Note: the PDK is modified. The flow below ran on ASAP7 with modified .lib files, in which the cells' delays, pin capacitances and power were randomly rescaled. The results are therefore not those of the original ASAP7. The other PDK files (.lef, .gds, wire RC) are unchanged.

**src/rtl/modulo_avaliador_ataque_pkg.sv**
```systemverilog
// Shared constants for the attack evaluator: FSM encoding, game mode, shot results
// and the RGB LED colours.
package modulo_avaliador_ataque_pkg;

  localparam int unsigned N_COL  = 5;
  localparam int unsigned N_LIN  = 7;
  localparam int unsigned N_CELL = 35;

  typedef enum logic [1:0] {
    S_IDLE = 2'd0,
    S_EVAL = 2'd1,
    S_SHOW = 2'd2,
    S_OVER = 2'd3
  } estado_t;

  typedef enum logic [1:0] {
    RES_HIT    = 2'd0,
    RES_MISS   = 2'd1,
    RES_REPEAT = 2'd2
  } resultado_t;

  localparam logic [1:0] MODE_ATTACK = 2'b10;

  // bit0 = green, bit1 = red
  localparam logic [1:0] RGB_OFF    = 2'b00;
  localparam logic [1:0] RGB_HIT    = 2'b01;
  localparam logic [1:0] RGB_MISS   = 2'b10;
  localparam logic [1:0] RGB_REPEAT = 2'b11;
  localparam logic [1:0] RGB_OVER   = 2'b10;

  // Number of ship cells in a position matrix.
  function automatic logic [5:0] popcount35(input logic [N_CELL-1:0] v);
    logic [5:0] soma;
    soma = 6'd0;
    for (int i = 0; i < int'(N_CELL); i++) begin
      soma = soma + {5'd0, v[i]};
    end
    return soma;
  endfunction

  function automatic logic [1:0] cor_resultado(input resultado_t r);
    logic [1:0] cor;
    case (r)
      RES_HIT:    cor = RGB_HIT;
      RES_MISS:   cor = RGB_MISS;
      RES_REPEAT: cor = RGB_REPEAT;
      default:    cor = RGB_OFF;
    endcase
    return cor;
  endfunction

endpackage

```
**src/rtl/modulo_debounce_pulso.sv**
```systemverilog
// Button conditioning: two-flop synchronizer, debounce on level changes and a single-cycle
// pulse on each accepted press. The button is active-low; internally everything is kept
// in "pressed = 1" polarity so that the all-zero reset state means "released".
module modulo_debounce_pulso #(
  parameter int unsigned DEB_CYCLES = 250000
) (
  input  logic clk_i,
  input  logic clr_i,
  input  logic btn_n_i,
  output logic press_o
);

  localparam int unsigned CntW = (DEB_CYCLES > 1) ? $clog2(DEB_CYCLES) : 1;
  localparam logic [CntW-1:0] CntMax = CntW'(DEB_CYCLES - 1);

  logic            sync1_q, sync2_q;
  logic            nivel_q;
  logic            press_q;
  logic [CntW-1:0] cnt_q;

  // Bring the asynchronous button into the clk domain.
  always_ff @(posedge clk_i) begin
    if (clr_i) begin
      sync1_q <= 1'b0;
      sync2_q <= 1'b0;
    end else begin
      sync1_q <= ~btn_n_i;
      sync2_q <= sync1_q;
    end
  end

  // Accept a new level only after it has differed for DEB_CYCLES consecutive cycles.
  always_ff @(posedge clk_i) begin
    if (clr_i) begin
      nivel_q <= 1'b0;
      cnt_q   <= '0;
      press_q <= 1'b0;
    end else begin
      press_q <= 1'b0;
      if (sync2_q == nivel_q) begin
        cnt_q <= '0;
      end else if (cnt_q == CntMax) begin
        nivel_q <= sync2_q;
        cnt_q   <= '0;
        press_q <= sync2_q;  // releases flip the level but raise no event
      end else begin
        cnt_q <= cnt_q + 1'b1;
      end
    end
  end

  assign press_o = press_q;

endmodule

```
**src/rtl/modulo_avaliador_ataque.sv**
```systemverilog
// Attack evaluator: judges a confirmed shot against the position matrix, records it in
// the attack matrix, keeps hit/shot counts, shows the result on the RGB LED and flags
// game over once every ship cell has been hit. Single clock, synchronous reset.
module modulo_avaliador_ataque #(
  parameter int unsigned DEB_CYCLES  = 250000,
  parameter int unsigned SHOW_CYCLES = 25000000,
  parameter int unsigned N_COL       = 5,
  parameter int unsigned N_LIN       = 7
) (
  input  logic        clk,
  input  logic        clr,
  input  logic        btn_confirm_n,
  input  logic [1:0]  mode,
  input  logic [2:0]  coord_col,
  input  logic [2:0]  coord_lin,
  input  logic [34:0] m_po,
  output logic [34:0] m_at,
  output logic [34:0] hit_mask,
  output logic [5:0]  hits,
  output logic [5:0]  shots,
  output logic [1:0]  rgb_output,
  output logic        game_over,
  output logic        busy
);

  import modulo_avaliador_ataque_pkg::*;

  localparam int unsigned ShowW = (SHOW_CYCLES > 1) ? $clog2(SHOW_CYCLES) : 1;
  localparam logic [ShowW-1:0] ShowMax = ShowW'(SHOW_CYCLES - 1);

  logic              press;
  estado_t           estado_q;
  logic [5:0]        idx_q;
  logic [34:0]       m_at_q, hit_q;
  logic [5:0]        hits_q, shots_q;
  logic [1:0]        rgb_q;
  logic [ShowW-1:0]  show_cnt_q;

  logic              coord_ok;
  logic [5:0]        idx_in;
  logic [5:0]        bit_sel;
  logic [5:0]        navios;
  resultado_t        res_eval;

  modulo_debounce_pulso #(
    .DEB_CYCLES (DEB_CYCLES)
  ) u_debounce (
    .clk_i   (clk),
    .clr_i   (clr),
    .btn_n_i (btn_confirm_n),
    .press_o (press)
  );

  assign coord_ok = (coord_col < 3'(N_COL)) && (coord_lin < 3'(N_LIN));
  assign idx_in   = 6'(coord_lin) * 6'(N_COL) + 6'(coord_col);
  // Cell 0 (col 0, lin 0) lives in the MSB of the matrices.
  assign bit_sel  = 6'(N_CELL - 1) - idx_q;
  assign navios   = popcount35(m_po);

  // Classify the latched target for the EVAL cycle.
  always_comb begin
    res_eval = RES_MISS;
    if (m_at_q[bit_sel]) begin
      res_eval = RES_REPEAT;
    end else if (m_po[bit_sel]) begin
      res_eval = RES_HIT;
    end
  end

  // Main FSM with registered matrices, counters and LED colour.
  always_ff @(posedge clk) begin
    if (clr) begin
      estado_q   <= S_IDLE;
      idx_q      <= 6'd0;
      m_at_q     <= '0;
      hit_q      <= '0;
      hits_q     <= 6'd0;
      shots_q    <= 6'd0;
      rgb_q      <= RGB_OFF;
      show_cnt_q <= '0;
    end else begin
      case (estado_q)
        S_IDLE: begin
          if (press && (mode == MODE_ATTACK) && coord_ok) begin
            idx_q    <= idx_in;
            estado_q <= S_EVAL;
          end
        end
        S_EVAL: begin
          if (res_eval != RES_REPEAT) begin
            m_at_q[bit_sel] <= 1'b1;
            shots_q         <= shots_q + 6'd1;
            if (res_eval == RES_HIT) begin
              hit_q[bit_sel] <= 1'b1;
              hits_q         <= hits_q + 6'd1;
            end
          end
          rgb_q      <= cor_resultado(res_eval);
          show_cnt_q <= ShowMax;
          estado_q   <= S_SHOW;
        end
        S_SHOW: begin
          if (show_cnt_q == '0) begin
            if ((hits_q == navios) && (navios != 6'd0)) begin
              rgb_q    <= RGB_OVER;
              estado_q <= S_OVER;
            end else begin
              rgb_q    <= RGB_OFF;
              estado_q <= S_IDLE;
            end
          end else begin
            show_cnt_q <= show_cnt_q - 1'b1;
          end
        end
        S_OVER: begin
          rgb_q <= RGB_OVER;
        end
        default: begin
          estado_q <= S_IDLE;
        end
      endcase
    end
  end

  assign m_at       = m_at_q;
  assign hit_mask   = hit_q;
  assign hits       = hits_q;
  assign shots      = shots_q;
  assign rgb_output = rgb_q;
  assign game_over  = (estado_q == S_OVER);
  assign busy       = (estado_q != S_IDLE);

endmodule

```
**config.mk**
```make
export PLATFORM = asap7
export DESIGN_NAME = modulo_avaliador_ataque
export DESIGN_NICKNAME = d
export VERILOG_FILES = /design/src/rtl/modulo_avaliador_ataque_pkg.sv /design/src/rtl/modulo_debounce_pulso.sv /design/src/rtl/modulo_avaliador_ataque.sv
export SDC_FILE = /design/constraint.sdc
export NUM_CORES = 1
export LEC_CHECK = 0
export BUFFER_PORTS_ARGS = -buffer_cell BUFx2_ASAP7_75t_R
export CORE_MARGIN = 0.5
export CORE_UTILIZATION = 30
export CORNER = TC
export CTS_CLUSTER_SIZE = 40
export DETAILED_ROUTE_END_ITERATION = 8
export PLACE_DENSITY = 0.48
export SYNTH_ARGS = -nofsm -noshare
export SYNTH_HDL_FRONTEND = slang
export SYNTH_SLANG_ARGS = --single-unit
export TC_NLDM_LIB_FILES = /design/modified/asap7sc7p5t_AO_RVT_TT_nldm_211120.lib /design/modified/asap7sc7p5t_INVBUF_RVT_TT_nldm_220122.lib /design/modified/asap7sc7p5t_OA_RVT_TT_nldm_211120.lib /design/modified/asap7sc7p5t_SIMPLE_RVT_TT_nldm_211120.lib /design/modified/asap7sc7p5t_SEQ_RVT_TT_nldm_220123.lib
```
**constraint.sdc**
```tcl
# times in ps, capacitances in fF
create_clock -name clk -period 1000 [get_ports clk]
set_input_delay 150 -clock clk [delete_from_list [all_inputs] [get_ports clk]]
set_output_delay 150 -clock clk [all_outputs]
set_load 2 [all_outputs]
```
**asap7_excerpts/config.mk**
```make
# Some lines of asap7/config.mk
# A value set with ?= is a default, which the design's own settings replace.
export DONT_USE_CELLS          = *x1p*_ASAP7* *xp*_ASAP7*
export DONT_USE_CELLS          += SDF* ICG*
export IO_PLACER_H             ?= M4
export IO_PLACER_V             ?= M5
export MIN_ROUTING_LAYER       ?= M2
export MIN_CLK_ROUTING_LAYER   ?= M4
export MAX_ROUTING_LAYER       ?= M7
```
**asap7_excerpts/tech.lef**
```lef
# Some lines of asap7/lef/asap7_tech_1x_201209.lef
LAYER M1
  TYPE ROUTING ;
  DIRECTION VERTICAL ;
  PITCH 0.036 ;
  WIDTH 0.018 ;
END M1
LAYER M2
  TYPE ROUTING ;
  DIRECTION HORIZONTAL ;
  WIDTH 0.018 ;
  PITCH 0.045 0.036 ;
END M2
LAYER M3
  TYPE ROUTING ;
  DIRECTION VERTICAL ;
  PITCH 0.036 ;
  WIDTH 0.018 ;
END M3
LAYER M4
  TYPE ROUTING ;
  DIRECTION HORIZONTAL ;
  PITCH 0.048 ;
  WIDTH 0.024 ;
END M4
LAYER M5
  TYPE ROUTING ;
  DIRECTION VERTICAL ;
  PITCH 0.048 ;
  WIDTH 0.024 ;
END M5
LAYER M6
  TYPE ROUTING ;
  DIRECTION HORIZONTAL ;
  PITCH 0.064 ;
  WIDTH 0.032 ;
END M6
LAYER M7
  TYPE ROUTING ;
  DIRECTION VERTICAL ;
  PITCH 0.064 ;
  WIDTH 0.032 ;
  TYPE ROUTING ;
  DIRECTION VERTICAL ;
END M7
# Some lines of asap7/lef/asap7sc7p5t_28_R_1x_220121a.lef
SITE asap7sc7p5t
  CLASS CORE ;
  SIZE 0.054 BY 0.270 ;
END asap7sc7p5t
```
**asap7_excerpts/setRC.tcl**
```tcl
# Some lines of asap7/setRC.tcl
# kohm/um and fF/um, for estimates until the routed wires are extracted.
set_layer_rc -layer M2 -resistance 4.62311E-02 -capacitance 1.84542E-01
set_layer_rc -layer M3 -resistance 3.63251E-02 -capacitance 1.53955E-01
set_layer_rc -layer M4 -resistance 2.03083E-02 -capacitance 1.89434E-01
set_layer_rc -layer M5 -resistance 1.93005E-02 -capacitance 1.71593E-01
set_layer_rc -layer M6 -resistance 1.18619E-02 -capacitance 1.76146E-01
set_layer_rc -layer M7 -resistance 1.25311E-02 -capacitance 1.47030E-01
set_wire_rc -signal -resistance 3.23151E-02 -capacitance 1.73323E-01
set_wire_rc -clock -resistance 5.13971E-02 -capacitance 1.44549E-01
```
**asap7_excerpts/modified/cells.lib**
```liberty
/* Modified .lib (not the original ASAP7 values) */
/* An excerpt, not the whole library; the values are the modified ones that the flow read. It holds,
   for a selection of cell families, the type with the most total area after synthesis of run 1. It
   also covers part of the worst setup path after synthesis of run 1. Delay tables are given for
   some arcs of that path, cut to the rows and columns near its slews and loads. Of an arc's
   conditions, only those that set its delay on the path are kept. The other tables are samples, cut
   to their first index points. All files have the units and conditions of the first. Other cells,
   attributes and tables are omitted. */
/* /design/modified/asap7sc7p5t_AO_RVT_TT_nldm_211120.lib (modified) */
library (asap7sc7p5t_AO_RVT_TT_nldm_211120) {
  delay_model : table_lookup;
  capacitive_load_unit (1,ff);
  leakage_power_unit : "1pW";
  time_unit : "1ps";
  voltage_unit : "1V";
  input_threshold_pct_fall : 50;
  input_threshold_pct_rise : 50;
  nom_voltage : 0.7;
  output_threshold_pct_fall : 50;
  output_threshold_pct_rise : 50;
  slew_lower_threshold_pct_fall : 10;
  slew_lower_threshold_pct_rise : 10;
  slew_upper_threshold_pct_fall : 90;
  slew_upper_threshold_pct_rise : 90;
  lu_table_template (delay_template_7x7_x1) {
    variable_1 : input_net_transition;
    variable_2 : total_output_net_capacitance;
  }
  cell (AO32x1_ASAP7_75t_R) {
    area : 0.11664;
    pin (Y) {
      direction : output;
      function : "(A1 * A2 * A3) + (B1 * B2)";
      max_capacitance : 46.08;
      timing () {
        related_pin : "B2";
        timing_sense : positive_unate;
        timing_type : combinational;
        when : "(A1 * A2 * !A3 * B1)";
        cell_fall (delay_template_7x7_x1) {
          index_1 ("10, 20, 40");
          index_2 ("0.72, 1.44, 2.88");
          values ( \
            "23.189, 25.8377, 30.2612", \
            "25.5816, 28.239, 32.6636", \
            "30.7585, 33.3969, 37.7711" \
          );
        }
      }
    }
    pin (A1) {
      direction : input;
      capacitance : 0.386847;
      rise_capacitance : 0.383853;
      fall_capacitance : 0.386847;
    }
    pin (A2) {
      direction : input;
      capacitance : 0.320991;
      rise_capacitance : 0.320991;
      fall_capacitance : 0.31815;
    }
    pin (A3) {
      direction : input;
      capacitance : 0.358302;
      rise_capacitance : 0.358302;
      fall_capacitance : 0.355009;
    }
    pin (B1) {
      direction : input;
      capacitance : 0.341149;
      rise_capacitance : 0.341149;
      fall_capacitance : 0.341138;
    }
    pin (B2) {
      direction : input;
      capacitance : 0.308872;
      rise_capacitance : 0.308872;
      fall_capacitance : 0.304515;
    }
  }
  cell (AOI21x1_ASAP7_75t_R) {
    area : 0.11664;
    leakage_power () {
      value : 71.097;
    }
    pin (Y) {
      direction : output;
      function : "(!A1 * !B) + (!A2 * !B)";
      max_capacitance : 23.04;
    }
    pin (A1) {
      direction : input;
      capacitance : 0.85664;
      rise_capacitance : 0.846099;
      fall_capacitance : 0.85664;
    }
    pin (A2) {
      direction : input;
      capacitance : 0.741733;
      rise_capacitance : 0.741733;
      fall_capacitance : 0.741098;
    }
    pin (B) {
      direction : input;
      capacitance : 0.873465;
      rise_capacitance : 0.873465;
      fall_capacitance : 0.871948;
    }
  }
}
/* /design/modified/asap7sc7p5t_INVBUF_RVT_TT_nldm_220122.lib (modified) */
library (asap7sc7p5t_INVBUF_RVT_TT_nldm_211120) {
  lu_table_template (delay_template_7x7_x1) {
    variable_1 : input_net_transition;
    variable_2 : total_output_net_capacitance;
  }
  power_lut_template (power_template_7x7_x1) {
    variable_1 : input_transition_time;
    variable_2 : total_output_net_capacitance;
  }
  cell (BUFx2_ASAP7_75t_R) {
    area : 0.0729;
    leakage_power () {
      value : 114.598;
    }
    pin (Y) {
      direction : output;
      function : "A";
      max_capacitance : 92.16;
      timing () {
        related_pin : "A";
        timing_sense : positive_unate;
        timing_type : combinational;
        cell_fall (delay_template_7x7_x1) {
          index_1 ("5, 10, 20");
          index_2 ("1.44, 2.88");
          values ( \
            "18.6537, 21.7329", \
            "20.3558, 23.4569", \
            "24.0726, 27.0873" \
          );
        }
      }
    }
    pin (A) {
      direction : input;
      capacitance : 0.539622;
      rise_capacitance : 0.539622;
      fall_capacitance : 0.539572;
    }
  }
  cell (INVx1_ASAP7_75t_R) {
    area : 0.04374;
    leakage_power () {
      value : 32.7416;
    }
    pin (Y) {
      direction : output;
      function : "!A";
      max_capacitance : 46.08;
      timing () {
        related_pin : "A";
        timing_sense : negative_unate;
        timing_type : combinational;
        cell_fall (delay_template_7x7_x1) {
          index_1 ("5, 10, 20, 40, 80, 160");
          index_2 ("0.72, 1.44, 2.88");
          values ( \
            "4.26368, 5.96132, 9.28545", \
            "5.47624, 7.21332, 10.5341", \
            "7.17533, 9.49575, 13.0652", \
            "9.42099, 12.654, 17.4541", \
            "12.3238, 16.8397, 23.5696", \
            "15.9881, 22.1796, 31.4995" \
          );
        }
      }
      internal_power () {
        related_pin : "A";
        rise_power (power_template_7x7_x1) {
          index_1 ("5, 10");
          index_2 ("0.72, 1.44, 2.88");
          values ( \
            "0.0753771, 0.0773493, 0.0786817", \
            "0.0720669, 0.0739276, 0.0744973" \
          );
        }
      }
    }
    pin (A) {
      direction : input;
      capacitance : 0.502142;
      rise_capacitance : 0.502142;
      fall_capacitance : 0.501914;
    }
  }
}
/* /design/modified/asap7sc7p5t_OA_RVT_TT_nldm_211120.lib (modified) */
library (asap7sc7p5t_OA_RVT_TT_nldm_211120) {
  lu_table_template (delay_template_7x7_x1) {
    variable_1 : input_net_transition;
    variable_2 : total_output_net_capacitance;
  }
  cell (OA211x2_ASAP7_75t_R) {
    area : 0.11664;
    leakage_power () {
      value : 125.172;
    }
    pin (Y) {
      direction : output;
      function : "(A1 * B * C) + (A2 * B * C)";
      max_capacitance : 92.16;
      timing () {
        related_pin : "A1";
        timing_sense : positive_unate;
        timing_type : combinational;
        cell_fall (delay_template_7x7_x1) {
          index_1 ("10, 20");
          index_2 ("1.44, 2.88, 5.76");
          values ( \
            "33.5618, 37.5723, 44.0545", \
            "35.9512, 39.983, 46.4885" \
          );
        }
      }
    }
    pin (A1) {
      direction : input;
      capacitance : 0.42464;
      rise_capacitance : 0.420317;
      fall_capacitance : 0.42464;
    }
    pin (A2) {
      direction : input;
      capacitance : 0.44971;
      rise_capacitance : 0.449486;
      fall_capacitance : 0.44971;
    }
    pin (B) {
      direction : input;
      capacitance : 0.342616;
      rise_capacitance : 0.342616;
      fall_capacitance : 0.337168;
    }
    pin (C) {
      direction : input;
      capacitance : 0.351875;
      rise_capacitance : 0.351875;
      fall_capacitance : 0.344395;
    }
  }
}
/* /design/modified/asap7sc7p5t_SIMPLE_RVT_TT_nldm_211120.lib (modified) */
library (asap7sc7p5t_SIMPLE_RVT_TT_nldm_211120) {
  lu_table_template (delay_template_7x7_x1) {
    variable_1 : input_net_transition;
    variable_2 : total_output_net_capacitance;
  }
  power_lut_template (power_template_7x7_x1) {
    variable_1 : input_transition_time;
    variable_2 : total_output_net_capacitance;
  }
  cell (AND3x1_ASAP7_75t_R) {
    area : 0.08748;
    leakage_power () {
      value : 67.5092;
    }
    pin (Y) {
      direction : output;
      function : "(A * B * C)";
      max_capacitance : 46.08;
      timing () {
        related_pin : "C";
        timing_sense : positive_unate;
        timing_type : combinational;
        cell_fall (delay_template_7x7_x1) {
          index_1 ("5, 10");
          index_2 ("0.72, 1.44, 2.88");
          values ( \
            "11.4163, 13.442, 17.1271", \
            "12.7949, 14.8135, 18.5092" \
          );
        }
      }
    }
    pin (A) {
      direction : input;
      capacitance : 0.483599;
      rise_capacitance : 0.483064;
      fall_capacitance : 0.483599;
    }
    pin (B) {
      direction : input;
      capacitance : 0.453472;
      rise_capacitance : 0.453472;
      fall_capacitance : 0.443703;
    }
    pin (C) {
      direction : input;
      capacitance : 0.452878;
      rise_capacitance : 0.452878;
      fall_capacitance : 0.442207;
    }
  }
  cell (FAx1_ASAP7_75t_R) {
    area : 0.20412;
    leakage_power () {
      value : 184.604;
    }
    pin (CON) {
      direction : output;
      function : "(!A * !B) + (!A * !CI) + (!B * !CI)";
      max_capacitance : 46.08;
    }
    pin (SN) {
      direction : output;
      function : "(A * B * !CI) + (A * !B * CI) + (!A * B * CI) + (!A * !B * !CI)";
      max_capacitance : 46.08;
      timing () {
        related_pin : "CON";
        timing_sense : negative_unate;
        timing_type : combinational_fall;
        when : "(A * B * !CI)";
        cell_fall (delay_template_7x7_x1) {
          index_1 ("20, 40, 80");
          index_2 ("0.72, 1.44, 2.88");
          values ( \
            "16.3958, 20.5966, 28.0971", \
            "21.3953, 27.1143, 36.2847", \
            "27.8709, 35.7415, 48.0325" \
          );
        }
      }
    }
    pin (A) {
      direction : input;
      capacitance : 1.40676;
      rise_capacitance : 1.40393;
      fall_capacitance : 1.40676;
    }
    pin (B) {
      direction : input;
      capacitance : 1.53747;
      rise_capacitance : 1.53681;
      fall_capacitance : 1.53747;
    }
    pin (CI) {
      direction : input;
      capacitance : 1.15073;
      rise_capacitance : 1.14907;
      fall_capacitance : 1.15073;
    }
  }
  cell (NAND2x1_ASAP7_75t_R) {
    area : 0.08748;
    leakage_power () {
      value : 68.4266;
    }
    pin (Y) {
      direction : output;
      function : "(!A) + (!B)";
      max_capacitance : 46.08;
      timing () {
        related_pin : "A";
        timing_sense : negative_unate;
        timing_type : combinational;
        cell_rise (delay_template_7x7_x1) {
          index_1 ("5, 10");
          index_2 ("0.72, 1.44, 2.88");
          values ( \
            "7.8866, 10.1394, 14.5333", \
            "9.1903, 11.517, 15.8963" \
          );
        }
      }
      internal_power () {
        related_pin : "B";
        rise_power (power_template_7x7_x1) {
          index_1 ("5, 10, 20");
          index_2 ("0.72, 1.44, 2.88");
          values ( \
            "0.199712, 0.207656, 0.214091", \
            "0.191855, 0.198079, 0.205279", \
            "0.184083, 0.188819, 0.195993" \
          );
        }
      }
    }
    pin (A) {
      direction : input;
      capacitance : 0.792146;
      rise_capacitance : 0.792146;
      fall_capacitance : 0.763177;
    }
    pin (B) {
      direction : input;
      capacitance : 0.792265;
      rise_capacitance : 0.791074;
      fall_capacitance : 0.792265;
    }
  }
  cell (NOR2x1_ASAP7_75t_R) {
    area : 0.08748;
    leakage_power () {
      value : 68.9328;
    }
    pin (Y) {
      direction : output;
      function : "(!A * !B)";
      max_capacitance : 46.08;
      timing () {
        related_pin : "A";
        timing_sense : negative_unate;
        timing_type : combinational;
        cell_rise (delay_template_7x7_x1) {
          index_1 ("5, 10, 20");
          index_2 ("0.72, 1.44");
          values ( \
            "8.54645, 11.13", \
            "9.93105, 12.535", \
            "12.1294, 15.0269" \
          );
        }
      }
    }
    pin (A) {
      direction : input;
      capacitance : 0.75102;
      rise_capacitance : 0.722807;
      fall_capacitance : 0.75102;
    }
    pin (B) {
      direction : input;
      capacitance : 0.762885;
      rise_capacitance : 0.762885;
      fall_capacitance : 0.761033;
    }
  }
  cell (OR3x1_ASAP7_75t_R) {
    area : 0.08748;
    leakage_power () {
      value : 89.8957;
    }
    pin (Y) {
      direction : output;
      function : "(A) + (B) + (C)";
      max_capacitance : 46.08;
      timing () {
        related_pin : "A";
        timing_sense : positive_unate;
        timing_type : combinational;
        cell_rise (delay_template_7x7_x1) {
          index_1 ("5, 10");
          index_2 ("0.72, 1.44");
          values ( \
            "8.51501, 10.4736", \
            "9.58746, 11.5423" \
          );
        }
      }
    }
    pin (A) {
      direction : input;
      capacitance : 0.414056;
      rise_capacitance : 0.414056;
      fall_capacitance : 0.412588;
    }
    pin (B) {
      direction : input;
      capacitance : 0.387143;
      rise_capacitance : 0.37922;
      fall_capacitance : 0.387143;
    }
    pin (C) {
      direction : input;
      capacitance : 0.387344;
      rise_capacitance : 0.378681;
      fall_capacitance : 0.387344;
    }
  }
  cell (XNOR2x2_ASAP7_75t_R) {
    area : 0.16038;
    leakage_power () {
      value : 238.902;
    }
    pin (Y) {
      direction : output;
      function : "(A * B) + (!A * !B)";
      max_capacitance : 92.16;
    }
    pin (A) {
      direction : input;
      capacitance : 0.748944;
      rise_capacitance : 0.745663;
      fall_capacitance : 0.748944;
    }
    pin (B) {
      direction : input;
      capacitance : 0.724068;
      rise_capacitance : 0.724068;
      fall_capacitance : 0.643543;
    }
  }
  cell (XOR2x2_ASAP7_75t_R) {
    area : 0.16038;
    pin (Y) {
      direction : output;
      function : "(A * !B) + (!A * B)";
      max_capacitance : 92.16;
      timing () {
        related_pin : "B";
        timing_sense : positive_unate;
        timing_type : combinational;
        when : "!A";
        cell_fall (delay_template_7x7_x1) {
          index_1 ("10, 20, 40");
          index_2 ("1.44, 2.88");
          values ( \
            "27.651, 31.2675", \
            "30.3008, 33.9203", \
            "35.2004, 38.8317" \
          );
        }
      }
    }
    pin (A) {
      direction : input;
      capacitance : 0.709044;
      rise_capacitance : 0.646143;
      fall_capacitance : 0.709044;
    }
    pin (B) {
      direction : input;
      capacitance : 0.748464;
      rise_capacitance : 0.748464;
      fall_capacitance : 0.742539;
    }
  }
}
/* /design/modified/asap7sc7p5t_SEQ_RVT_TT_nldm_220123.lib (modified) */
library (asap7sc7p5t_SEQ_RVT_TT_nldm_220123) {
  lu_table_template (delay_template_7x7) {
    variable_1 : input_net_transition;
    variable_2 : total_output_net_capacitance;
  }
  power_lut_template (passive_power_template_7x1) {
    variable_1 : input_transition_time;
  }
  cell (DFFHQNx1_ASAP7_75t_R) {
    area : 0.2916;
    leakage_power () {
      value : 133.247;
    }
    pin (QN) {
      direction : output;
      function : "IQN";
      max_capacitance : 46.08;
      timing () {
        related_pin : "CLK";
        timing_sense : non_unate;
        timing_type : rising_edge;
        cell_rise (delay_template_7x7) {
          index_1 ("5, 10, 20");
          index_2 ("0.72, 1.44");
          values ( \
            "51.5742, 56.9344", \
            "53.4724, 58.8387", \
            "57.0566, 62.4243" \
          );
        }
      }
    }
    pin (CLK) {
      direction : input;
      capacitance : 0.394031;
      rise_capacitance : 0.393808;
      fall_capacitance : 0.394031;
      internal_power () {
        when : "(!D * !QN)";
        fall_power (passive_power_template_7x1) {
          index_1 ("5, 10");
          values ( \
            "0.59679, 0.593221" \
          );
        }
      }
    }
    pin (D) {
      direction : input;
      capacitance : 0.463822;
      rise_capacitance : 0.463822;
      fall_capacitance : 0.461236;
    }
    ff (IQN,IQNN) {
      clocked_on : "CLK";
      next_state : "!D";
    }
  }
}
```
Results with the modified .lib:
After elaboration in Yosys (flattened, before gate mapping)
Cells that the tools add are included.
Storage, ports and cells
  flip-flop bits (word level): 139
  input bits: 46
  word-level logic and storage cells: 116
  output and inout port bits: 86
Cells by class
  add/subtract/negate cells: 40
  reductions and logical operators: 22
  muxes and demuxes: 18
  order comparisons: 4
  $mul: 1
  bitwise gates (word level): 5
  eq/ne operators: 13
Operators with widths (number)
  6-bit by 1-bit adder with 6-bit output: 29
  35-bit bitwise OR: 2
  25-bit case mux with 2 select lines: 1
  25-bit logical NOT: 1
  25-bit 2-to-1 mux: 1
  25-bit by 1-bit subtractor with 25-bit output, second input constant: 1
  18-bit by 1-bit adder with 18-bit output, second input constant: 1
  18-bit equality test, second input constant: 1
  2-bit case mux with 3 select lines: 3
  6-bit by 1-bit adder with 6-bit output, second input constant: 2
  1-bit binary-select mux with 6-bit select: 2
  2-bit 2-to-1 mux: 6
  2-bit AND reduction: 5
  2-bit equality test, second input constant: 4
  2-bit inequality test, second input constant: 4
  6-bit by 7-bit less-than comparator with 1-bit output, second input constant: 1
  5-bit by 1-bit adder with 6-bit output: 1
  6-bit by 3-bit adder with 6-bit output: 1
  1-bit demux with 6-bit select: 1
  6-bit equality test: 1
  6-bit by 1-bit greater-or-equal comparator with 1-bit output, second input constant: 1
  3-bit less-than comparator, second input constant: 2
  3-bit by 3-bit multiplier with 6-bit output, second input constant: 1
  3-bit AND reduction: 2
  other kinds (15): 29

Longest topological paths before layout
Gate-level depths: netlist of run 1.
  word-level depth: 39
  depth in mapped cells: 23
  depth with buffers taken out: 22

By module
Synthesis of run 1 repeated with hierarchy kept, for this count alone.
Unflattened totals
  cells, all modules: 979
  area, all modules: 121.189 um2
Modules (own cells, without submodules)
  modulo_avaliador_ataque: cells each 879, sequential area each 34.117 um2, area each 106.361 um2, instances 1
  modulo_debounce_pulso: cells each 100, sequential area each 6.415 um2, area each 14.828 um2, instances 1

Worst setup path after synthesis of run 1
No wires, ideal clock.
  path type: in2reg
  start: input port m_po[13]
  end: register rgb_q[1] (netlist: rgb_output[1])
  data required time: 994.3 ps
  data arrival time: 880.5 ps
  stages on the path: 21
  library setup time: 5.7 ps
  buffers on the path: 1
  slack: 113.8 ps
  path through: INVx1 FAx1 FAx1 FAx1 INVx1 FAx1 INVx1 FAx1 FAx1 FAx1 INVx1 FAx1 INVx1 MAJx2 MAJx2 XOR2x2 AND3x1 OA221x2 OA211x2 AO32x1 BUFx2
On the way
  longest elaborated chain between the ends: 27
  elaborated cells on any way between the ends: 36
  classes of those cells: add/sub: 22; eq/ne: 3; mux: 8; reduce/logical: 3
RTL lines
  start: declaration: RTL line modulo_avaliador_ataque.sv:16  | input logic [34:0] m_po,
  6-bit by 1-bit adder with 6-bit output (22 in series): RTL line modulo_avaliador_ataque_pkg.sv:36  | soma = soma + {5'd0, v[i]};
  6-bit equality test or 6-bit nonzero test (tied branches): RTL line modulo_avaliador_ataque.sv:104  | if ((hits_q == navios) && (navios != 6'd0)) begin
  1-bit logical AND: RTL line modulo_avaliador_ataque.sv:104
  2-bit 2-to-1 mux: RTL line modulo_avaliador_ataque.sv:104
  2-bit 2-to-1 mux: RTL line modulo_avaliador_ataque.sv:103  | if (show_cnt_q == '0) begin
  2-bit case mux with 3 select lines (*): RTL line modulo_avaliador_ataque.sv:82  | case (estado_q)
  end signal: assignment: RTL line modulo_avaliador_ataque.sv:98  | rgb_q <= cor_resultado(res_eval);
  end: declaration: RTL line modulo_avaliador_ataque.sv:36  | logic [1:0] rgb_q;
Every way passes the cells marked *; elsewhere a longest branch is shown, timed or not. The select of a mux whose other input is x is not followed.
A chain may end at the register's enable or synchronous reset.

Worst setup path after layout of run 1
  start: input port m_po[13]
  end: register estado_q[0]
On the way
  longest elaborated chain between the ends: 27
  elaborated cells on any way between the ends: 28
  classes of those cells: add/sub: 22; eq/ne: 1; mux: 3; reduce/logical: 2
RTL lines
  6-bit by 1-bit adder with 6-bit output (*) (22 in series): RTL line modulo_avaliador_ataque_pkg.sv:36
  6-bit equality test or 6-bit nonzero test (tied branches): RTL line modulo_avaliador_ataque.sv:104
  1-bit logical AND (*): RTL line modulo_avaliador_ataque.sv:104
  2-bit 2-to-1 mux (*): RTL line modulo_avaliador_ataque.sv:104
  2-bit 2-to-1 mux (*): RTL line modulo_avaliador_ataque.sv:103
  2-bit case mux with 3 select lines (*): RTL line modulo_avaliador_ataque.sv:82
  end signal: assignment: RTL line modulo_avaliador_ataque.sv:86  | estado_q <= S_EVAL;
  end signal: assignment: RTL line modulo_avaliador_ataque.sv:106  | estado_q <= S_OVER;
  end signal: assignment: RTL line modulo_avaliador_ataque.sv:109  | estado_q <= S_IDLE;
  end: declaration: RTL line modulo_avaliador_ataque.sv:32  | estado_t estado_q;
Marks and branches as above.

Use of the excerpt's cells after synthesis of run 1
Cells by type
  DFFHQNx1: number 139, area 40.532 um2
  INVx1: number 167, area 7.305 um2
  NAND2x1: number 70, area 6.124 um2
  FAx1: number 28, area 5.715 um2
  OA211x2: number 49, area 5.715 um2
  OR3x1: number 59, area 5.161 um2
  AND3x1: number 52, area 4.549 um2
  AOI21x1: number 39, area 4.549 um2
  NOR2x1: number 51, area 4.461 um2
  BUFx2: number 55, area 4.010 um2
  XNOR2x2: number 11, area 1.764 um2
  XOR2x2: number 9, area 1.443 um2
  AO32x1: number 7, area 0.816 um2
  types not in the excerpt (25): number 232, area 25.398 um2
  all cells: number 968, area 117.544 um2

Worst setup path after synthesis of run 1, arc by arc
No wires, ideal clock.
Launch
  path type: in2reg
  arrival at the input port: 150.0 ps
Arcs
  INVx1: pins A->Y, edge in and out rise->fall, input transition 0.0 ps, load capacitance 1.54 fF, arc delay 4.9 ps, arrival at the output 154.9 ps
  FAx1: pins B->CON, edge in and out fall->rise, input transition 8.1 ps, load capacitance 1.61 fF, arc delay 33.6 ps, arrival at the output 188.5 ps
  FAx1: pins CON->SN, edge in and out rise->fall, input transition 56.1 ps, load capacitance 1.15 fF, arc delay 27.9 ps, arrival at the output 216.4 ps
  FAx1: pins CI->SN, edge in and out fall->fall, input transition 38.7 ps, load capacitance 1.15 fF, arc delay 64.4 ps, arrival at the output 280.8 ps
  FAx1: pins CI->CON, edge in and out fall->rise, input transition 46.8 ps, load capacitance 1.40 fF, arc delay 43.4 ps, arrival at the output 324.3 ps
  FAx1: pins CON->SN, edge in and out rise->fall, input transition 59.9 ps, load capacitance 0.50 fF, arc delay 22.6 ps, arrival at the output 346.8 ps
  INVx1: pins A->Y, edge in and out fall->rise, input transition 35.3 ps, load capacitance 1.54 fF, arc delay 14.1 ps, arrival at the output 361.0 ps
  FAx1: pins B->CON, edge in and out rise->fall, input transition 16.2 ps, load capacitance 1.41 fF, arc delay 27.3 ps, arrival at the output 388.3 ps
  FAx1: pins CON->SN, edge in and out fall->rise, input transition 36.5 ps, load capacitance 0.50 fF, arc delay 22.4 ps, arrival at the output 410.7 ps
  INVx1: pins A->Y, edge in and out rise->fall, input transition 35.5 ps, load capacitance 1.54 fF, arc delay 12.3 ps, arrival at the output 423.0 ps
  FAx1: pins B->CON, edge in and out fall->rise, input transition 13.4 ps, load capacitance 1.54 fF, arc delay 34.8 ps, arrival at the output 457.8 ps
  FAx1: pins CON->SN, edge in and out rise->fall, input transition 54.7 ps, load capacitance 1.15 fF, arc delay 27.7 ps, arrival at the output 485.4 ps
  [... 2 more ...]
  FAx1: pins CI->CON, edge in and out fall->rise, input transition 46.8 ps, load capacitance 0.50 fF, arc delay 34.0 ps, arrival at the output 601.0 ps
  INVx1: pins A->Y, edge in and out rise->fall, input transition 46.6 ps, load capacitance 2.14 fF, arc delay 15.9 ps, arrival at the output 616.8 ps
  FAx1: pins A->CON, edge in and out fall->rise, input transition 17.7 ps, load capacitance 1.23 fF, arc delay 32.0 ps, arrival at the output 648.8 ps
  INVx1: pins A->Y, edge in and out rise->fall, input transition 59.7 ps, load capacitance 0.74 fF, arc delay 10.9 ps, arrival at the output 659.7 ps
  MAJx2: pins C->Y, edge in and out fall->fall, input transition 12.5 ps, load capacitance 0.74 fF, arc delay 32.4 ps, arrival at the output 692.2 ps
  MAJx2: pins C->Y, edge in and out fall->fall, input transition 12.9 ps, load capacitance 2.87 fF, arc delay 38.7 ps, arrival at the output 730.9 ps
  XOR2x2: pins B->Y, edge in and out fall->fall, input transition 21.0 ps, load capacitance 0.44 fF, arc delay 28.0 ps, arrival at the output 758.9 ps
  AND3x1: pins C->Y, edge in and out fall->fall, input transition 9.9 ps, load capacitance 0.75 fF, arc delay 12.8 ps, arrival at the output 771.8 ps
  OA221x2: pins A1->Y, edge in and out fall->fall, input transition 7.1 ps, load capacitance 1.30 fF, arc delay 36.9 ps, arrival at the output 808.6 ps
  OA211x2: pins A1->Y, edge in and out fall->fall, input transition 13.5 ps, load capacitance 0.30 fF, arc delay 31.2 ps, arrival at the output 839.8 ps
  AO32x1: pins B2->Y, edge in and out fall->fall, input transition 11.9 ps, load capacitance 0.54 fF, arc delay 23.0 ps, arrival at the output 862.8 ps
  BUFx2: pins A->Y, edge in and out fall->fall, input transition 8.3 ps, load capacitance 0.46 fF, arc delay 17.7 ps, arrival at the output 880.5 ps
At the end point
  data arrival time: 880.5 ps
  data required time: 994.3 ps
  slack: 113.8 ps

Results with the modified .lib:
==> flow_metrics.tcl, run 1 <==
set metrics [dict create \
    n_antenna_cell 0 \
    die_h_um 20.8 \
    p_total_mw 0.493 \
    start_util_pct 30.3 \
    dieArea_um2 432 \
    dr_wl_m3_mm 1.27 \
    worst-path-buf-inv 6 \
    max_cap_viol_count 0 \
    drc 0 \
    yosysUniqueCellTypes 38 \
    routed_via_density 6.96 \
    max_stage_delay_ps 89 \
    use_m3_pct 14.7 \
    die_w_um 20.8 \
    avgSynthCellArea_um2 0.121 \
    cts_setup_buffers 0 \
    synth_cells 968 \
    htreeDepth 4 \
    critical_path_arrival_ps 928 \
    m4_length_um 171 \
    cts_resized 0 \
    ir_drop_uv 1590 \
    layout_common_cells "167 x INVx1, 138 x DFFHQNx1, 130 x BUFx2" \
    clock-sinks 139 \
    seq_area_frac_synth_pct 34.5 \
    p_leak_nw 89.7 \
    gp_congestion 0.550 \
    outcome "finished clean" \
    track_usage_pct 7.76 \
    synthesis.area_um2 118 \
    num_vias 8425 \
    grt_start_max_net_pins 66 \
    first_global_vias 7861 \
    cts_buffers 17 \
    timing.final.crit_share_pct 85.5 \
    drt_iter0_drc 259 \
    numPortBuffers 131 \
    yosysWarnings 1 \
    cp.required_ps 1074 \
    fin_crit_ps 855 \
    cts_hold_buffers 0 \
    totalWireLength_mm 2.71 \
    path_max_fanout 4 \
    crit_path_end_kind "register" \
    use_m2_pct 19.1 \
    multiInputGateArea_um2 64.2 \
    crit_family "adder cells" \
    io_pins 132 \
    max-clock-path-buffers 2 \
    drive_gt1_share_pct 31.5 \
    final_common_cell "INVx1" \
    area_growth_pct 11.6 \
    crit_chain "BUFx2 > INVx1 > FAx1 > FAx1 > FAx1 > INVx1 > FAx1 > INVx1 > FAx1 > FAx1 > FAx1 > INVx1 > FAx1 > INVx1 > MAJx2 > MAJx2 > XOR2x2 > AND3x1 > OA221x2 > OA211x2 > OA21x2" \
    async_flop_share_pct 0 \
    crit_top_cell "FAx1" \
    setup-tns-final_ps 0 \
    rsz0062_at_grt "no" \
    cp_slowest_cell "FAx1" \
    grt_overflow_total 0 \
    cp-start-kind "input pin" \
    synth_seq_cells 139 \
    setup_viol 0 \
    cts_tree "built" \
    worst_pin_slew_ps 223 \
    grt_most_used_layer "M2" \
    drt-m2-wl_mm 1.20 \
    syn_nets 1042 \
    power.density_mw_per_mm2 3760 \
    dpl.hpwl_mm 1.96 \
    cts_root_buffer "BUFx4" \
    grt_pass1_wl_mm 4.21 \
    finalMaxSlewViolations 0 \
    max_slew_margin_pct 30.2 \
    grt_util_m4_pct 2.05 \
    fillers 1879 \
    ys.flop_type "DFFHQNx1" \
    insertion_delay_ps 87 \
    register_area_um2 40.5 \
    fmax_mhz 1170 \
    cts.clk_slew.worst_paths_ps 15 \
    antenna_left 0 \
    drt_first_pass_iters 3 \
    routedWlPerCell_um 2.24 \
    core_area_um2 388 \
    finalHoldViolCount 0 \
    finClkSkew_ps 6.78 \
    nets 1127 \
    hold_path.class "reg -> reg" \
    num_rows 73 \
    crit_type "in -> reg" \
]
metal layers:
metal | part of all wire, % | up-vias
M1 | - | 3315
M2 | 44 | 4663
M3 | 47 | 361
M4 | 6.3 | 86
M5 | 2.5 | 0
M6 | 0 | 0
M7 | 0 | -
per-stage QoR:
stage | hold WS, ps | area, um^2 | std cells | util (%) | worst slack, ps
4_1_cts | 51.7 | 131 | 1211 | 33.8 | 141
3_5_place_dp | 51.2 | 126 | 1180 | 32.4 | 54.3
3_3_place_gp | 49.6 | 126 | 1180 | 32.4 | 63.2
2_1_floorplan | 49.3 | 118 | 968 | - | 114
6_report | 51.4 | 131 | 1211 | 33.8 | 145
5_1_grt | 52.7 | 131 | 1211 | 33.8 | 96.4
synthesized netlist by cell type (4+ instances only):
cell type / n / area share (%)
AND2x2: 17 / 1.3
AND3x1: 52 / 3.9
AND4x1: 16 / 1.4
AO21x1: 37 / 2.8
AO221x1: 8 / 0.99
AO32x1: 7 / 0.69
AOI211x1: 4 / 0.60
AOI21x1: 39 / 3.9
BUFx2: 55 / 3.4
BUFx3: 6 / 0.45
BUFx6f: 5 / 0.62
DFFHQNx1: 139 / 34
FAx1: 28 / 4.9
INVx1: 167 / 6.2
MAJx2: 4 / 0.45
NAND2x1: 70 / 5.2
NOR2x1: 51 / 3.8
OA211x2: 49 / 4.9
OA21x2: 48 / 4.2
OAI21x1: 16 / 1.6
OAI22x1: 16 / 2.0
OR2x2: 28 / 2.1
OR3x1: 59 / 4.4
OR4x1: 8 / 0.69
OR5x1: 4 / 0.40
XNOR2x2: 11 / 1.5
XOR2x2: 9 / 1.2
where the power goes:
part           switching (mW)  internal [mW]  leakage, nW  total (mW)
sequential           0.000105          0.172         17.7       0.172
combinational          0.0802         0.0767         65.9       0.157
clock                  0.0656         0.0987         6.10       0.164
cell families after synthesis:
group	after synthesis	share of synthesized area [%]
adders and majority gates	32	5.31
and+or+nand+nor	310	23.7
AOI/OAI and AO/OA	231	22.6
DFF	139	34.5
xor gates and xnor gates	22	3.03
buffers and inverters	234	10.9
layout make-up:
type,instances,area share [%]
inverters,167,5.57
repair buffers,133,7.42
clock buffers,21,3.28
multi-input cells,595,48.9
flip-flops and latches,139,30.9
clock inverters,10,0.678
well taps,146,3.24
registers in the layout (all words and copies together), names as in the netlist:
register            count
estado_q                2
u_debounce.press_o      1
hits                    6
hit_mask               35
shots                   6
rgb_output              2
show_cnt_q             25
m_at                   35
idx_q                   6
u_debounce.cnt_q       18
u_debounce.sync2_q      1
u_debounce.nivel_q      1
u_debounce.sync1_q      1
final timing paths:
| path | cells past startpoint | slack [ps] | endpoint | from |
|---|---|---|---|---|
| setup reg to reg | 8 | 444 | hit_mask[11]$_SDFFE_PP0P_ | idx_q[0]$_SDFFE_PP0P_ |
| setup / recovery | 21 | 145 | estado_q[0]$_SDFFE_PP0P_ | m_po[13] |
| hold reg to reg | 1 | 51 | u_debounce.sync2_q$_SDFF_PP0_ | u_debounce.sync1_q$_SDFF_PP0_ |
| hold / removal | 1 | 51 | u_debounce.sync2_q$_SDFF_PP0_ | u_debounce.sync1_q$_SDFF_PP0_ |
No activity file was read; power rests on OpenSTA's default activity.
==> inputs of run 2 (changes only) <==
GPL_TIMING_DRIVEN = 0   (was default)
Results with the modified .lib:
==> run 2 against run 1 <==
- register-to-register slack improved by 180 ps
- worst setup slack worse by 34 ps
- largest power group unchanged
- highest routed layer unchanged
- worst hold slack lost 1.5 ps
- largest cell class unchanged
==> flow_metrics.tcl, run 2 (synthesis gave the netlist of run 1 again) <==
set metrics [dict create \
    outcome "finished clean" \
    numPortBuffers 129 \
    hold_path.class "reg -> reg" \
    worst_pin_slew_ps 87.1 \
    fin_crit_ps 888 \
    use_m3_pct 16.1 \
    setup-tns-final_ps 0 \
    cts_setup_buffers 0 \
    drive_gt1_share_pct 35.2 \
    cts_tree "built" \
    io_pins 132 \
    crit_type "in -> reg" \
    drt-m2-wl_mm 1.36 \
    fillers 1990 \
    dpl.hpwl_mm 2.24 \
    path_max_fanout 4 \
    dr_wl_m3_mm 1.38 \
    grt_overflow_total 0 \
    instances_no_fill 1275 \
    dieArea_um2 432 \
    grt_util_m4_pct 1.89 \
    routed_via_density 6.92 \
    critical_path_arrival_ps 964 \
    htreeDepth 4 \
    cts_resized 0 \
    grt_most_used_layer "M2" \
    drt_first_pass_iters 4 \
    n_antenna_cell 0 \
    timing.final.crit_share_pct 88.8 \
    max_slew_margin_pct 72.8 \
    finClkSkew_ps 7.10 \
    num_rows 73 \
    core_area_um2 388 \
    use_m2_pct 21.1 \
    final_util_pct 35.3 \
    drc 0 \
    routedWlPerCell_um 2.32 \
    layout_common_cells "184 x BUFx2, 168 x INVx1, 139 x DFFHQNx1" \
    fmax_mhz 1130 \
    cts_hold_buffers 0 \
    max_stage_delay_ps 90 \
    die_h_um 20.8 \
    fin_area_um2 137 \
    finalHoldViolCount 0 \
    rsz0062_at_grt "no" \
    crit_chain "BUFx2 > INVx1 > FAx1 > FAx1 > FAx1 > INVx1 > FAx1 > INVx1 > FAx1 > FAx1 > FAx1 > INVx1 > FAx1 > INVx1 > MAJx2 > MAJx2 > XOR2x2 > AND3x1 > OA221x2 > OA211x2 > AO32x1 > BUFx2" \
    cts.clk_slew.worst_paths_ps 15 \
    final_common_cell "BUFx2" \
    area_growth_pct 16.8 \
    cts_root_buffer "BUFx4" \
    crit_path_end_kind "register" \
    nets 1190 \
    multiInputGateArea_um2 64.2 \
    grt_pass1_wl_mm 4.48 \
    place_inst 1243 \
    cp_slowest_cell "FAx1" \
    track_usage_pct 8.38 \
    drt_iter0_drc 225 \
    m4_length_um 160 \
    totalWireLength_mm 2.96 \
    finalMaxSlewViolations 0 \
    p_leak_nw 98.3 \
    cts_buffers 17 \
    p_total_mw 0.499 \
    ir_drop_uv 1220 \
    setup_viol 0 \
    insertion_delay_ps 89 \
    cp-start-kind "input pin" \
    power.density_mw_per_mm2 3640 \
    register_area_um2 40.5 \
    first_global_vias 8250 \
    num_vias 8827 \
    gp_congestion 0.568 \
    clock-sinks 139 \
    start_util_pct 30.3 \
    max_cap_viol_count 0 \
    dpl_cell_area_um2 131 \
    cp.required_ps 1076 \
    die_w_um 20.8 \
    crit_top_cell "FAx1" \
    max-clock-path-buffers 2 \
    grt_start_max_net_pins 17 \
    antenna_left 0 \
]
[run 2: changes by cell type in the layout (fill, tap and decap cells not counted)]
cell,before,now
INVx6,3,4
INVx1,167,168
BUFx12f,0,1
BUFx6f,2,6
INVx3,5,0
CKINVDCx5p33,0,3
BUFx3,3,6
DFFHQNx2,1,0
DFFHQNx1,138,139
INVx4,2,3
BUFx2,130,184
BUFx8,0,1
[run 2: where the power goes]
part / total [mW] / switching (mW) / leakage [nW] / internal (mW)
combinational: 0.158 / 0.0804 / 74.3 / 0.0777
clock: 0.169 / 0.0690 / 6.34 / 0.100
sequential: 0.172 / 0.000112 / 17.6 / 0.172
total: 0.499 / 0.149 / 98.3 / 0.350
[run 2: worst max-delay path, delay by kind of cell]
family / cells / cell delay [ps]
buffers and inverters: 7 / 100
AND/OR/NAND/NOR: 1 / 13
AO/OA/AOI/OAI: 3 / 98
adder cells (fa/ha/maj): 10 / 571
XOR/XNOR: 1 / 29
[run 2: worst paths after layout]
| check | start | slack (ps) | end | depth (start not counted) |
|---|---|---|---|---|
| max | m_po[13] | 112 | rgb_output[1]$_SDFFE_PP0P_ | 22 |
| min | u_debounce.sync1_q$_SDFF_PP0_ | 50 | u_debounce.sync2_q$_SDFF_PP0_ | 1 |
| max reg2reg | idx_q[0]$_SDFFE_PP0P_ | 619 | hit_mask[33]$_SDFFE_PP0P_ | 11 |
| min reg2reg | u_debounce.sync1_q$_SDFF_PP0_ | 50 | u_debounce.sync2_q$_SDFF_PP0_ | 1 |
[run 2: layout make-up]
cell class | count | share of cell area [%]
multi-input cells | 595 | 46.8
flip-flops and latches | 139 | 29.5
repair buffers | 129 | 6.85
inverters | 167 | 5.32
plain buffers | 67 | 4.03
clock buffers | 21 | 3.15
well taps | 146 | 3.10
clock inverters | 11 | 1.26
[run 2: stage by stage]
step | hold WS [ps] | worst slack [ps]
finish | 49.9 | 112
global route | 52.0 | 70.1
CTS | 49.5 | 105
detailed placement | 51.8 | 21.0
global placement | 52.0 | 31.0
floorplan | 49.3 | 114
[run 2: metal layers]
metal  share of wire [%]  vias to the layer above
M1                     -                     3442
M4                   5.4                       84
M6                     0                        0
M5                   1.8                        0
M7                     0                        -
M3                    47                      382
M2                    46                     4919
==> inputs of run 3 (changes only) <==
PLACE_DENSITY = default   (was 0.48)
PLACE_DENSITY_LB_ADDON = 0.3   (was default)
Results with the modified .lib:
==> run 3 against run 2 <==
- register-to-register slack about the same
- sequential power barely moved
- worst setup slack better by 11 ps
- critical path depth is the same
- final area rose by 0.22%
- utilization rose by 0.079 points
- cell count unchanged
- die area did not move
- clock power decreased by 6%
- via count grew 2.1%
- fmax is 1.2% higher
- global-route usage fell by 0.44 points
- critical path type unchanged
- highest routed layer unchanged
==> flow_metrics.tcl, run 3 (synthesis gave the netlist of run 1 again) <==
set metrics [dict create \
    whs_endpoint "u_debounce.sync2_q$_SDFF_PP0_" \
    cts_tree "built" \
    drt_iter0_drc 154 \
    crit_path_end_kind "register" \
    dpl_cell_area_um2 131 \
    cts.clk_slew.worst_paths_ps 15 \
    die_w_um 20.8 \
    crit_chain "BUFx2 > INVx1 > FAx1 > FAx1 > FAx1 > INVx1 > FAx1 > INVx1 > FAx1 > FAx1 > FAx1 > INVx1 > FAx1 > INVx1 > MAJx2 > MAJx2 > XOR2x2 > AND3x1 > OA221x2 > OA211x2 > AO32x1 > BUFx2" \
    clock-sinks 139 \
    setup-tns-final_ps 0 \
    dp_slack_ps 30.6 \
    gp_congestion 0.571 \
    switchingPower_mw 0.150 \
    p_leak_nw 97.8 \
    r2r_end "hit_mask[33]$_SDFFE_PP0P_" \
    routedWlPerCell_um 2.20 \
    fin_crit_ps 878 \
    timing.final.crit_share_pct 87.8 \
    hold_path_depth 1 \
    nets 1190 \
    switching_share_pct 30.8 \
    final_common_cell "BUFx2" \
    drc 0 \
    worst-path-buf-inv 7 \
    die_h_um 20.8 \
    critical_path_arrival_ps 952 \
    num_vias 9009 \
    area_growth_pct 17.0 \
    rsz0062_at_grt "no" \
    io_pins 132 \
    cts_root_buffer "BUFx4" \
    cts_setup_buffers 0 \
    internal-power_mw 0.338 \
    hold_slack_ps 50.4 \
    reg2reg_slack_ps 619 \
    cp.required_ps 1075 \
    numPortBuffers 129 \
    cp_slowest_cell "FAx1" \
    track_usage_pct 7.93 \
    max-clock-path-buffers 2 \
    max_slew_margin_pct 71.5 \
    setup_viol 0 \
    insertion_delay_ps 87 \
    power.density_mw_per_mm2 3550 \
    cts_buffers 17 \
    grt_overflow_total 0 \
    first_global_vias 8198 \
    drt-m2-wl_mm 1.24 \
    cts_hold_buffers 0 \
    ff2ff_path_depth 11 \
    layout_setup_ws_ps 122 \
    dr_wl_m3_mm 1.29 \
    max_cap_viol_count 0 \
    finalMaxSlewViolations 0 \
    max_stage_delay_ps 87 \
    p_seq_share_pct 35.2 \
    clkPwrFrac_pct 32.6 \
    core_area_um2 388 \
    holdCritStartpoint "u_debounce.sync1_q$_SDFF_PP0_" \
    num_rows 73 \
    start_util_pct 30.3 \
    totalWireLength_mm 2.81 \
    timing.rr.start "idx_q[0]$_SDFFE_PP0P_" \
    outcome "finished clean" \
    finClkSkew_ps 6.84 \
    final_util_pct 35.4 \
    crit_type "in -> reg" \
    fmax_mhz 1140 \
    crit_top_cell "FAx1" \
    dpl.hpwl_mm 2.14 \
    n_antenna_cell 0 \
    antenna_left 0 \
    htreeDepth 4 \
    routed_via_density 7.07 \
    cts_resized 0 \
    dieArea_um2 432 \
    path_max_fanout 4 \
    cp-start-kind "input pin" \
    drive_gt1_share_pct 35.3 \
    grt_start_max_net_pins 17 \
    drt_first_pass_iters 4 \
    layout_common_cells "184 x BUFx2, 167 x INVx1, 139 x DFFHQNx1" \
    path_depth 22 \
    combPwrFrac_pct 32.2 \
    crit_family "adder cells" \
    hold_path.class "reg -> reg" \
    ir_drop_uv 1730 \
    grt_pass1_wl_mm 4.30 \
    finalHoldViolCount 0 \
    fin_area_um2 138 \
    m4_length_um 226 \
    worst_pin_slew_ps 91.3 \
]
run 3: cell type report:
cell class | count | area [um^2]
buffer | 67 | 5.53
clock buffer | 18 | 3.69
clock inverter | 14 | 2.68
fill | 1928 | 251
inverter | 167 | 7.30
multi-input combinational | 595 | 64.2
sequential | 139 | 40.5
tap | 146 | 4.26
timing repair buffer | 129 | 9.40
run 3: per-stage QoR:
stage | total power [mW] | std cells
floorplan | 0.319 | 968
global placement | 0.335 | 1243
detailed placement | 0.337 | 1243
CTS | 0.493 | 1275
global route | 0.506 | 1275
finish | 0.488 | 1275
run 3: routing by layer:
metal,GRT usage (%),part of all wire [%],vias to the layer above
M7,0,0,-
M6,0,0,0
M5,1.77,1.9,0
M4,2.19,8.0,83
M3,14.8,46,499
M2,20.0,44,4982
M1,-,-,3445
run 3: how the worst max path moves through the flow:
stage              from                          to
2_1_floorplan  m_po[13]  rgb_output[1]$_SDFFE_PP0P_
3_3_place_gp   m_po[13]  rgb_output[1]$_SDFFE_PP0P_
3_5_place_dp   m_po[13]  rgb_output[1]$_SDFFE_PP0P_
4_1_cts        m_po[13]  rgb_output[1]$_SDFFE_PP0P_
5_1_grt        m_po[13]  rgb_output[1]$_SDFFE_PP0P_
6_report       m_po[13]  rgb_output[1]$_SDFFE_PP0P_
run 3: worst reg2reg max path, stage delays in order (launching register included):
cell and delay [ps]:
DFFHQNx1 65, BUFx3 35, BUFx2 37, OA211x2 38
OR3x1 20, AO32x1 25, OR4x1 35, AO21x1 23
BUFx6f 21, BUFx3 29, OR3x1 26, AOI21x1 8
run 3: power groups by stage:
stage                     Combinational, mW  Clock [mW]  Sequential [mW]
after floorplan                       0.141           0            0.178
after global placement                0.158           0            0.178
after detailed placement              0.159           0            0.178
after CTS                             0.160       0.161            0.172
after global routing                  0.168       0.167            0.171
final                                 0.157       0.159            0.172
